$ cat config.mk
export PLATFORM = asap7
export DESIGN_NAME = lif_neuron_param
export DESIGN_NICKNAME = d
export VERILOG_FILES = /design/src/rtl/lif_neuron_param.sv
export SDC_FILE = /design/constraint.sdc
export NUM_CORES = 1
export LEC_CHECK = 0
export ABC_AREA = 0
export CORE_ASPECT_RATIO = 1.2
export CORE_UTILIZATION = 53
export CORNER = TC
export DETAILED_ROUTE_END_ITERATION = 7
export DONT_BUFFER_PORTS = 1
export HOLD_SLACK_MARGIN = 3.0
export PLACE_DENSITY = 0.71
export SLEW_MARGIN = 0
export SYNTH_ARGS = -nofsm -noshare
export SYNTH_HDL_FRONTEND = slang
export SYNTH_SLANG_ARGS = --single-unit
$ cat constraint.sdc
# times in ps, capacitances in fF
create_clock -name clk -period 1860 [get_ports clk]
set_clock_uncertainty 10 [all_clocks]
set_input_delay 93 -clock clk [delete_from_list [all_inputs] [get_ports clk]]
set_output_delay 93 -clock clk [all_outputs]
set_load 0.5 [all_outputs]
$ cat src/rtl/lif_neuron_param.sv
`default_nettype none
// lif_neuron_param: parametrised leaky integrate-and-fire neuron with signed weights,
// saturating membrane, zero/subtract post-fire reset, refractory window and spike counter.
module lif_neuron_param #(
  parameter int M  = 8,
  parameter int W  = 4,
  parameter int VW = 8,
  parameter int DW = 4,
  parameter int RW = 5,
  parameter int CW = 8
) (
  input  logic            clk,
  input  logic            reset,
  input  logic            enable,
  input  logic [M-1:0]    input_spikes,
  input  logic [M*W-1:0]  weights,
  input  logic [VW-1:0]   threshold,
  input  logic [DW-1:0]   decay,
  input  logic [RW-1:0]   refractory_period,
  input  logic            reset_mode,
  input  logic            clear_count,
  output logic [VW-1:0]   membrane_potential_out,
  output logic            spike_out,
  output logic            refractory_active,
  output logic [CW-1:0]   spike_count
);

  localparam int LM = $clog2(M);
  localparam int IW = W + LM + 1;
  localparam int TW = VW + W + LM + 2;
  localparam logic [CW-1:0] CMAX = '1;

  logic [VW-1:0]        v_q, v_d;
  logic [RW-1:0]        refr_q, refr_d;
  logic                 spk_q, spk_d;
  logic [CW-1:0]        cnt_q, cnt_d;
  logic signed [W-1:0]  w_ch [M];
  logic signed [IW-1:0] cur;
  logic signed [TW-1:0] tmp, sub, thr_ext;
  logic                 fire;

  for (genvar i = 0; i < M; i++) begin : g_w
    assign w_ch[i] = weights[i*W +: W];
  end

  always_comb begin
    cur = '0;
    for (int i = 0; i < M; i++) begin
      if (input_spikes[i]) cur = cur + IW'(w_ch[i]);
    end
  end

  // TW leaves headroom above VW, so the sign bit and the bits above VW decide the clamp
  function automatic logic [VW-1:0] clamp(input logic signed [TW-1:0] x);
    if (x[TW-1])              return '0;
    else if (|x[TW-2:VW])     return '1;
    else                      return x[VW-1:0];
  endfunction

  assign thr_ext = signed'(TW'(threshold));
  assign tmp     = signed'(TW'(v_q)) + TW'(cur) - signed'(TW'(decay));
  assign sub     = tmp - thr_ext;
  assign fire    = enable && (refr_q == '0) && (tmp >= thr_ext);

  always_comb begin
    v_d    = v_q;
    refr_d = refr_q;
    spk_d  = 1'b0;
    cnt_d  = cnt_q;
    if (enable) begin
      if (refr_q != '0) begin
        refr_d = refr_q - RW'(1);
      end else if (fire) begin
        spk_d  = 1'b1;
        refr_d = refractory_period;
        v_d    = reset_mode ? clamp(sub) : '0;
      end else begin
        v_d = clamp(tmp);
      end
    end
    if (clear_count)                 cnt_d = '0;
    else if (fire && cnt_q != CMAX)  cnt_d = cnt_q + CW'(1);
  end

  always_ff @(posedge clk or posedge reset) begin
    if (reset) begin
      v_q    <= '0;
      refr_q <= '0;
      spk_q  <= 1'b0;
      cnt_q  <= '0;
    end else begin
      v_q    <= v_d;
      refr_q <= refr_d;
      spk_q  <= spk_d;
      cnt_q  <= cnt_d;
    end
  end

  assign membrane_potential_out = v_q;
  assign spike_out              = spk_q;
  assign refractory_active      = (refr_q != '0);
  assign spike_count            = cnt_q;

endmodule
`default_nettype wire
==> metrics.md, run 1 <==
| Metric | Value |
|---|---|
| Synth warn | `1` |
| Clk sinks | `22` |
| Die ar. | `~150 um2` |
| Clk slew on worst S/H paths | `~24 ps` |
| Final count of pins violating max slew | `0` |
| Routed vias | `3829` |
| Initial DRC count | `around 120` |
| Placed Area | `57.2 um2` |
| Largest net degree at the start of global routing | `23` |
| H-tree levels | `1` |
| Fmax | `a little under 0.7 GHz` |
| DP HPWL | `between 900 and 1000 um` |
| First-pass GRT wire length | `between 1500 and 2000 um` |
| Adder-Cell Fraction of Synth Area | `16.3%` |
| Antenna cells | `0` |
| Synthesized area per cell | `approximately 0.12 um2` |
| Post-synthesis simple-gate area fraction | `23.6%` |
| Syn Inst Count | `451` |
| Average wire per standard cell | `roughly 1.9 um` |
| Routability cong. | `about 0.6` |
| Vias in the first global route | `3777` |
| Crit path DAT | `around 1500 ps` |
| Crit Path Max Fanout | `18` |
| Core Region | `approximately 100 um2` |
| Sequential fraction of the synthesis area | `15.1%` |
| Die width | `about 11 um` |
| Hold_buf cts | `0` |
| Status | `finished clean` |
| Hold/Removal Path Class | `primary input to flip-flop` |
| Antenna-violating nets left | `0` |
| Final hold violation count | `0` |
| M2 Wirelength | `between 300 and 400 um` |
| Ys async rst share | `100%` |
| Worst path most repeated cell | `FAx1` |
| XOR/XNOR Fraction of Synth Area | `under 10%` |
| Routed wl M4 | `about 110 um` |
| Largest family of logic cells by synthesized area | `compound AO/OA/AOI/OAI gates` |
| Mapped Area | `~55 um2` |
| #FFs+latches synth | `22` |
| Top_reg_cell synth | `DFFASRHQNx1` |
| Commonest cells after routing, fill and taps aside | `INVx1 (81), FAx1 (41), NAND2x1 (38)` |
| Starting Density | `a little over half` |
| Max Buffers Root-to-Sink | `2` |
| Crit end category | `flip-flop` |
| Area Overhead vs Synth | `4.20%` |
| CTS Buf Count | `3` |
| RSZ-0062 raised after global routing | `no` |
| CP Launch Type | `primary input` |
| Num rows | `41` |
| Critical Path Max Stage Delay | `about 130 ps` |
| Min-Delay Path Depth | `1` |
| DR WL M3 | `573 um` |
| Slew HR | `between 30 and 40%` |
| Post-CTS Resized | `0` |
| Final worst path period share | `roughly 78%` |
| Setup repair bufs after CTS | `0` |
| Commonest non-fill, non-tap cell in the layout | `INVx1` |
| Minimum clock period | `between 1000 and 1500 ps` |
| Fillers | `about 570` |
| Nets@finish | `about 570` |
| Compound-Gate Fraction of Synth Area | `between 20 and 30%` |
| Post-route cell area | `around 58 um2` |
| Setup CP Type | `primary input to flip-flop` |
| Vias per cell | `7.03` |
| Global route overflow | `0` |
| Largest area contributor in the netlist | `FAx1` |
| IO Count | `80` |
| Post-synth top area share | `between 10% and 20%` |
| Slowest CP cell | `FAx1` |
| Total negative setup slack | `0 ps` |
| Req. time, crit path | `between 1500 and 2000 ps` |
| Synth unique cells | `45` |
| Worst-Margin Slew | `197 ps` |
| DIE HEIGHT | `around 13 um` |
| CTS tree | `done` |
| DR top layer | `M5` |
| Dominant cells by area after synthesis | `FAx1 (15%), DFFASRHQNx1 (15%), INVx1 (6.4%)` |
| Root Driver | `BUFx4` |
| Number of port buffers | `0` |
| Final setup viols | `0` |
| Final WL | `about 1100 um` |
| Drt drc | `0` |
| Overall Global Routing Usage | `under 10%` |
| Proportion of layout cells with a drive suffix above 1 | `about 30%` |
| R2R depth | `15` |
| Skew-Pair Late Insertion Delay | `between 50 and 60 ps` |
| First-pass DRT Iterations | `4` |
| # Max-Cap Violations | `0` |
## layout make-up
cell class	count	area [um2]	share of cell area, %
clock buffers	3	0.306	0.532
clock inverters	1	0.0729	0.127
inverters	85	3.85	6.69
multi-input cells	330	41.7	72.3
flip-flops and latches	22	8.34	14.5
well taps	82	2.39	4.15
tie cells	22	0.962	1.67
## sequential cells by signal, summed over array words and instances (netlist names)
register	cells
spike_out	1
membrane_potential_out	8
refr_q	5
spike_count	8
## metrics by stage
stage / std cells / hold slack (ps) / worst slack [ps] / utilization, %
floorplan: 472 / 44.8 / 462 / -
global placement: 541 / 46.0 / 377 / 55.6
detailed placement: 541 / 46.7 / 357 / 55.6
CTS: 545 / 15.5 / 412 / 56.0
global route: 545 / 14.0 / 341 / 56.0
finish: 545 / 17.5 / 409 / 56.0
## worst paths after layout
check	startpoint	end	slack [ps]
max in group asynchronous	reset	refr_q[1]$_DFFE_PP0P_	1749
setup reg to reg	membrane_potential_out[1]$_DFFE_PP0P_	spike_count[3]$_DFFE_PP0P_	1078
hold reg to reg	refr_q[2]$_DFFE_PP0P_	refr_q[2]$_DFFE_PP0P_	46
setup / recovery	weights[4]	spike_count[3]$_DFFE_PP0P_	409
min in group asynchronous	reset	spike_count[5]$_DFFE_PP0P_	56
hold / removal	clear_count	spike_count[7]$_DFFE_PP0P_	17
## critical path: cells and delay by family
kind / cells / cell delay, ps
xor+xnor: 1 / 26
fa+ha+maj: 14 / 724
compound gates: 10 / 310
simple gates: 8 / 201
buf+inv: 6 / 116
## per-layer routing
metal | vias to the layer above | global-route usage (%)
M1 | 1425 | -
M6 | 0 | 0
M7 | - | 0
M5 | 0 | 2.43
M4 | 44 | 3.09
M2 | 2139 | 17.6
M3 | 221 | 20.1
## cell families (layout without fill, tap and decap cells)
family / Yosys count / count (layout)
simple gates: 138 / 138
flops: 22 / 22
xor+xnor: 27 / 27
buf+inv: 98 / 89
fa+ha+maj: 46 / 46
compound gates: 119 / 119
other cells: 1 / 22
## Yosys cell counts (all sizes together) (3+ instances only)
cell,number
OAI21,13
AND5,3
OA31,10
BUF,13
XNOR2,20
AO221,3
OR4,9
FA,41
AND4,6
AOI21,10
AO31,5
XOR2,7
OA211,14
NAND2,40
AO21,23
MAJ,5
OA21,23
OR3,9
NOR2,17
AOI211,3
DFFASRHQN,22
AND2,23
OA22,8
INV,85
AND3,15
NOR3,4
OR2,10
Power of run 1 is left out: the tool's default activity adds up to more than one toggle a clock period on the data nets, which glitch-free logic cannot reach.
==> inputs of run 2 (changes only) <==
==> constraint.sdc (replaced) <==
# times in ps, capacitances in fF
create_clock -name clk -period 1400 [get_ports clk]
set_clock_uncertainty 10 [all_clocks]
set_input_delay 70 -clock clk [delete_from_list [all_inputs] [get_ports clk]]
set_output_delay 70 -clock clk [all_outputs]
set_load 0.5 [all_outputs]
==> metrics.md, run 2 (same netlist as run 1, synthesis figures left out) <==
| Metric | Value |
|---|---|
| Setup CP Type | `primary input to flip-flop` |
| Hold EP | `refr_q[4]$_DFFE_PP0P_` |
| Final WL | `1050 um (-1.4%)` |
| Final setup viols | `0 (unchanged)` |
| Routed vias | `3789 (-1.0%)` |
| Finished Layout Cells | `554 (+1.7%)` |
| Crit end category | `flip-flop` |
| H-tree levels | `1 (unchanged)` |
| Reg-to-reg startpoint | `membrane_potential_out[1]$_DFFE_PP0P_` |
| Global route overflow | `0 (unchanged)` |
| Average wire per standard cell | `1.89 um (-3.0%)` |
| Core Region | `103 um2 (unchanged)` |
| Nets@finish | `576 (+1.6%)` |
| Final count of pins violating max slew | `0 (unchanged)` |
| Reg2reg end | `spike_count[3]$_DFFE_PP0P_` |
| Slowest CP cell | `FAx1` |
| Min-Delay Path Depth | `1 (unchanged)` |
| Die width | `11.3 um (unchanged)` |
| Placed cell count | `546 (+0.92%)` |
| Skew-Pair Late Insertion Delay | `54 ps (about the same)` |
| CTS Buf Count | `3 (unchanged)` |
| R2R depth | `16 (+1)` |
| Req. time, crit path | `1429 ps (-459 ps)` |
| Proportion of layout cells with a drive suffix above 1 | `31.4% (+1.6 points)` |
| Number of port buffers | `0 (unchanged)` |
| Total negative setup slack | `0 ps (unchanged)` |
| Vias in the first global route | `3861 (+2.2%)` |
| Crit Path Max Fanout | `11 (-7)` |
| DP HPWL | `933 um (+0.48%)` |
| Fillers | `596 (+4.2%)` |
| Worst-Margin Slew | `191 ps (-5.70 ps)` |
| Max Buffers Root-to-Sink | `2 (unchanged)` |
| Clk slew on worst S/H paths | `26 ps (about the same)` |
| Commonest cells after routing, fill and taps aside | `INVx1 (81), FAx1 (41), NAND2x1 (38), OA21x2 (23), AND2x2 (23)` |
| First-pass GRT wire length | `1740 um (-1.0%)` |
| Fmax | `0.760 GHz` |
| Worst path most repeated cell | `FAx1` |
| FF+latch area | `8.34 um2 (unchanged)` |
| RSZ-0062 raised after global routing | `no` |
| Initial DRC count | `144 (+24%)` |
| Num rows | `41 (unchanged)` |
| CTS tree | `done` |
| Minimum clock period | `~1300 ps` |
| # Max-Cap Violations | `0 (unchanged)` |
| Overall Global Routing Usage | `8.80% (-0.11 points)` |
| Antenna-violating nets left | `0 (unchanged)` |
| Status | `finished clean` |
| Antenna cells | `0 (unchanged)` |
| Clk sinks | `22 (unchanged)` |
| Final worst path period share | `94.0%` |
| Hold Crit Start | `refractory_period[4]` |
| CP Launch Type | `primary input` |
| IO Count | `80 (unchanged)` |
| Hold/Removal Path Class | `primary input to flip-flop` |
| Die ar. | `149 um2 (unchanged)` |
| Critical Path Max Stage Delay | `72 ps (-55 ps)` |
| Vias per cell | `6.84 (-2.7%)` |
| DIE HEIGHT | `13.2 um (unchanged)` |
| Starting Density | `53.7% (unchanged)` |
| First-pass DRT Iterations | `4 (unchanged)` |
| Crit path DAT | `1344 ps (-134 ps)` |
| Slew HR | `40.3% (+1.8 points)` |
| R2R Setup Slk | `690 ps (-389 ps)` |
| Area Overhead vs Synth | `5.62%` |
| Drt drc | `0 (unchanged)` |
| Area of the multi-input gates | `41.7 um2 (about the same)` |
| Commonest non-fill, non-tap cell in the layout | `INVx1` |
| Final hold violation count | `0 (unchanged)` |
| Routability cong. | `0.572 (-1.8%)` |
| Worst hold slack | `6.62 ps (-10.9 ps)` |
| Root Driver | `BUFx4` |
| Largest net degree at the start of global routing | `23 (unchanged)` |
| Final Util | `56.8% (+0.77 points)` |
run 2: cell types whose count changed in the layout (fill, tap and decap cells not counted):
cell / before / now
AO21x1: 23 / 22
AO21x2: 0 / 1
BUFx2: 0 / 1
BUFx3: 0 / 8
run 2: final cells by class:
type / instances / area share [%]
repair buffers: 9 / 1.32
tie cells: 22 / 1.65
clock inverters: 1 / 0.125
multi-input cells: 330 / 71.4
well taps: 82 / 4.10
flip-flops and latches: 22 / 14.3
clock buffers: 3 / 0.525
inverters: 85 / 6.60
run 2: metal layers:
layer  up-vias  GRT usage [%]  part of all wire [%]  wire (um)
M4          46           3.48                    12        125
M5           0           2.94                   4.5         47
M2        2079           16.7                    30        316
M3         221           19.6                    53        556
M6           0              0                     0          0
M7           -              0                     0          0
M1        1443              -                     -          -
run 2: repair_timing:
item,in CTS,in global routing
gates resized for setup,0,1
setup buffers,0,3
endpoints found under the hold margin,2,0
setup endpoints to repair,0,22
hold buffers,1,0
run 2: critical path: cells and delay by family:
kind / cells / cell delay [ps]
and+or+nand+nor: 8 / 198
adders and majority gates: 14 / 617
buffers and inverters: 7 / 130
AOI/OAI and AO/OA: 10 / 285
xor gates and xnor gates: 1 / 38
run 2: worst max-delay path by stage:
| stage | slack [ps] | depth (start not counted) | from | end |
|---|---|---|---|---|
| after floorplan | 25 | 41 | input_spikes[0] | spike_count[7]$_DFFE_PP0P_ |
| after global placement | -25 | 40 | weights[4] | spike_count[3]$_DFFE_PP0P_ |
| after detailed placement | -56 | 40 | weights[4] | spike_count[3]$_DFFE_PP0P_ |
| after CTS | 0.8 | 40 | weights[4] | spike_count[3]$_DFFE_PP0P_ |
| after global routing | 20 | 40 | weights[4] | spike_count[3]$_DFFE_PP0P_ |
| final | 85 | 40 | weights[4] | spike_count[3]$_DFFE_PP0P_ |
run 2: per-stage QoR:
| step | area, um2 | setup slack, ps |
|---|---|---|
| floorplan | 56.2 | 25.4 |
| global placement | 57.6 | -24.5 |
| detailed placement | 57.6 | -55.9 |
| CTS | 58.1 | 0.828 |
| global route | 58.4 | 20.1 |
| finish | 58.4 | 84.6 |
Power of run 2 is left out for the same reason.
==> inputs of run 3 (changes only) <==
==> constraint.sdc (replaced) <==
# times in ps, capacitances in fF
create_clock -name clk -period 1400 [get_ports clk]
set_clock_uncertainty 10 [all_clocks]
set_input_delay 210 -clock clk [delete_from_list [all_inputs] [get_ports clk]]
set_output_delay 210 -clock clk [all_outputs]
set_load 0.5 [all_outputs]
==> metrics.md, run 3 (same netlist as run 1, synthesis figures left out) <==
| Metric | Value |
|---|---|
| Final WL | `1100 um (+5.4%)` |
| Min-Delay Path Depth | `1 (unchanged)` |
| Vias per cell | `6.68 (-2.3%)` |
| Clk sinks | `22 (unchanged)` |
| R2R depth | `19 (+3)` |
| Proportion of layout cells with a drive suffix above 1 | `38.7% (+7.4 points)` |
| Area Overhead vs Synth | `15.0%` |
| Crit path DAT | `1436 ps (+91 ps)` |
| Buffers and inverters on the worst path | `8 (+1)` |
| Routed vias | `4050 (+6.9%)` |
| Slowest CP cell | `FAx1` |
| RSZ-0062 raised after global routing | `yes` |
| Final setup margin | `-8.95 ps (-93.6 ps)` |
| Antenna cells | `0 (unchanged)` |
| Critical Path Max Stage Delay | `58 ps (-13 ps)` |
| Global route overflow | `0 (unchanged)` |
| Skew-Pair Late Insertion Delay | `53 ps (about the same)` |
| Crit Path Max Fanout | `8 (-3)` |
| Final setup viols | `10 (+10)` |
| Placed cell count | `587 (+7.5%)` |
| Area of the multi-input gates | `41.9 um2 (+0.59%)` |
| Num rows | `41 (unchanged)` |
| Routed wl M4 | `111 um (-11%)` |
| Clk slew on worst S/H paths | `24 ps (about the same)` |
| Hold/Removal Path Class | `flip-flop to flip-flop` |
| Vias in the first global route | `4096 (+6.1%)` |
| Commonest non-fill, non-tap cell in the layout | `INVx1` |
| Routability cong. | `0.587 (+2.5%)` |
| Largest net degree at the start of global routing | `23 (unchanged)` |
| Overall Global Routing Usage | `9.15% (+0.35 points)` |
| CP Launch Type | `primary input` |
| Average wire per standard cell | `1.82 um (-3.6%)` |
| DP HPWL | `982 um (+5.3%)` |
| CTS tree | `done` |
| Minimum clock period | `1409 ps (+93.6 ps)` |
| FF+latch area | `8.34 um2 (unchanged)` |
| DIE HEIGHT | `13.2 um (unchanged)` |
| Final worst path period share | `101% (+6.7 points)` |
| Die ar. | `149 um2 (unchanged)` |
| M2 Wirelength | `324 um (+2.5%)` |
| # Max-Cap Violations | `0 (unchanged)` |
| Setup CP Type | `primary input to flip-flop` |
| IO Count | `80 (unchanged)` |
| Final count of pins violating max slew | `0 (unchanged)` |
| Final hold violation count | `0 (unchanged)` |
| Critical path's top delay family | `adder cells` |
| Finished Layout Cells | `606 (+9.4%)` |
| Status | `finished, violations left` |
| Worst path most repeated cell | `FAx1` |
| Req. time, crit path | `1427 ps (-2 ps)` |
| Hold_buf cts | `0 (-1)` |
| CTS Buf Count | `3 (unchanged)` |
| Fmax | `0.710 GHz (-6.6%)` |
| Die width | `11.3 um (unchanged)` |
| Root Driver | `BUFx4` |
| First-pass DRT Iterations | `4 (unchanged)` |
| Number of port buffers | `0 (unchanged)` |
| Slew HR | `41.2% (+0.89 points)` |
| Initial DRC count | `94 (-35%)` |
| Core Region | `103 um2 (unchanged)` |
| Fillers | `558 (-6.4%)` |
| DR WL M3 | `599 um (+7.7%)` |
| Crit. path cell count | `42 (+5.0%)` |
| Worst-Margin Slew | `188 ps (-2.86 ps)` |
| Commonest cells after routing, fill and taps aside | `INVx1 (81), BUFx3 (57), FAx1 (41), NAND2x1 (38), OA21x2 (23)` |
| Failing checks | `negative setup slack` |
| H-tree levels | `1 (unchanged)` |
| Drt drc | `0 (unchanged)` |
| Crit end category | `flip-flop` |
| Nets@finish | `628 (+9.0%)` |
| Starting Density | `53.7% (unchanged)` |
| Max Buffers Root-to-Sink | `2 (unchanged)` |
| Antenna-violating nets left | `0 (unchanged)` |
| First-pass GRT wire length | `1800 um (+3.7%)` |
[run 3: layout make-up]
class                           instances  area share [%]
Sequential cell                        22            13.1
Multi-Input combinational cell        330            66.0
Tap cell                               82            3.76
Clock buffer                            4           0.757
Tie cell                               22            1.51
Timing Repair Buffer                   61            8.77
Inverter                               85            6.08
[run 3: metrics by stage]
stage / area, um2 / TNS (ps) / utilization (%) / worst slack [ps] / hold slack (ps)
2_1_floorplan: 56.5 / -2018 / - / -107 / 44.8
3_3_place_gp: 61.7 / -1246 / 60.0 / -68.2 / 46.0
3_5_place_dp: 61.7 / -1930 / 60.0 / -99.7 / 46.9
4_1_cts: 63.0 / -18.8 / 61.3 / -8.90 / 46.0
5_1_grt: 63.5 / -823 / 61.8 / -52.9 / 47.0
6_report: 63.5 / -26.3 / 61.8 / -8.95 / 46.0
[run 3: path summary, 6_finish.rpt]
| kind | from | endpoint | slack (ps) |
|---|---|---|---|
| max | weights[4] | spike_count[3]$_DFFE_PP0P_ | -9 |
| min | refr_q[2]$_DFFE_PP0P_ | refr_q[2]$_DFFE_PP0P_ | 46 |
| max reg2reg | membrane_potential_out[1]$_DFFE_PP0P_ | spike_count[3]$_DFFE_PP0P_ | 728 |
| min reg2reg | refr_q[2]$_DFFE_PP0P_ | refr_q[2]$_DFFE_PP0P_ | 46 |
| max in group asynchronous | reset | membrane_potential_out[5]$_DFFE_PP0P_ | 1176 |
| min in group asynchronous | reset | spike_count[5]$_DFFE_PP0P_ | 170 |
[run 3: metal layers]
layer / global-route usage (%) / share of wire (%)
M7: 0 / 0
M4: 2.84 / 10
M3: 20.7 / 54
M6: 0 / 0
M2: 17.1 / 29
M5: 3.65 / 6.1
[run 3: timing repair]
action,4_1_cts,5_1_grt
endpoints found under the setup margin,22,22
setup buffers,9,6
pin swaps,13,25
resized for setup,1,1
Power of run 3 is left out for the same reason.
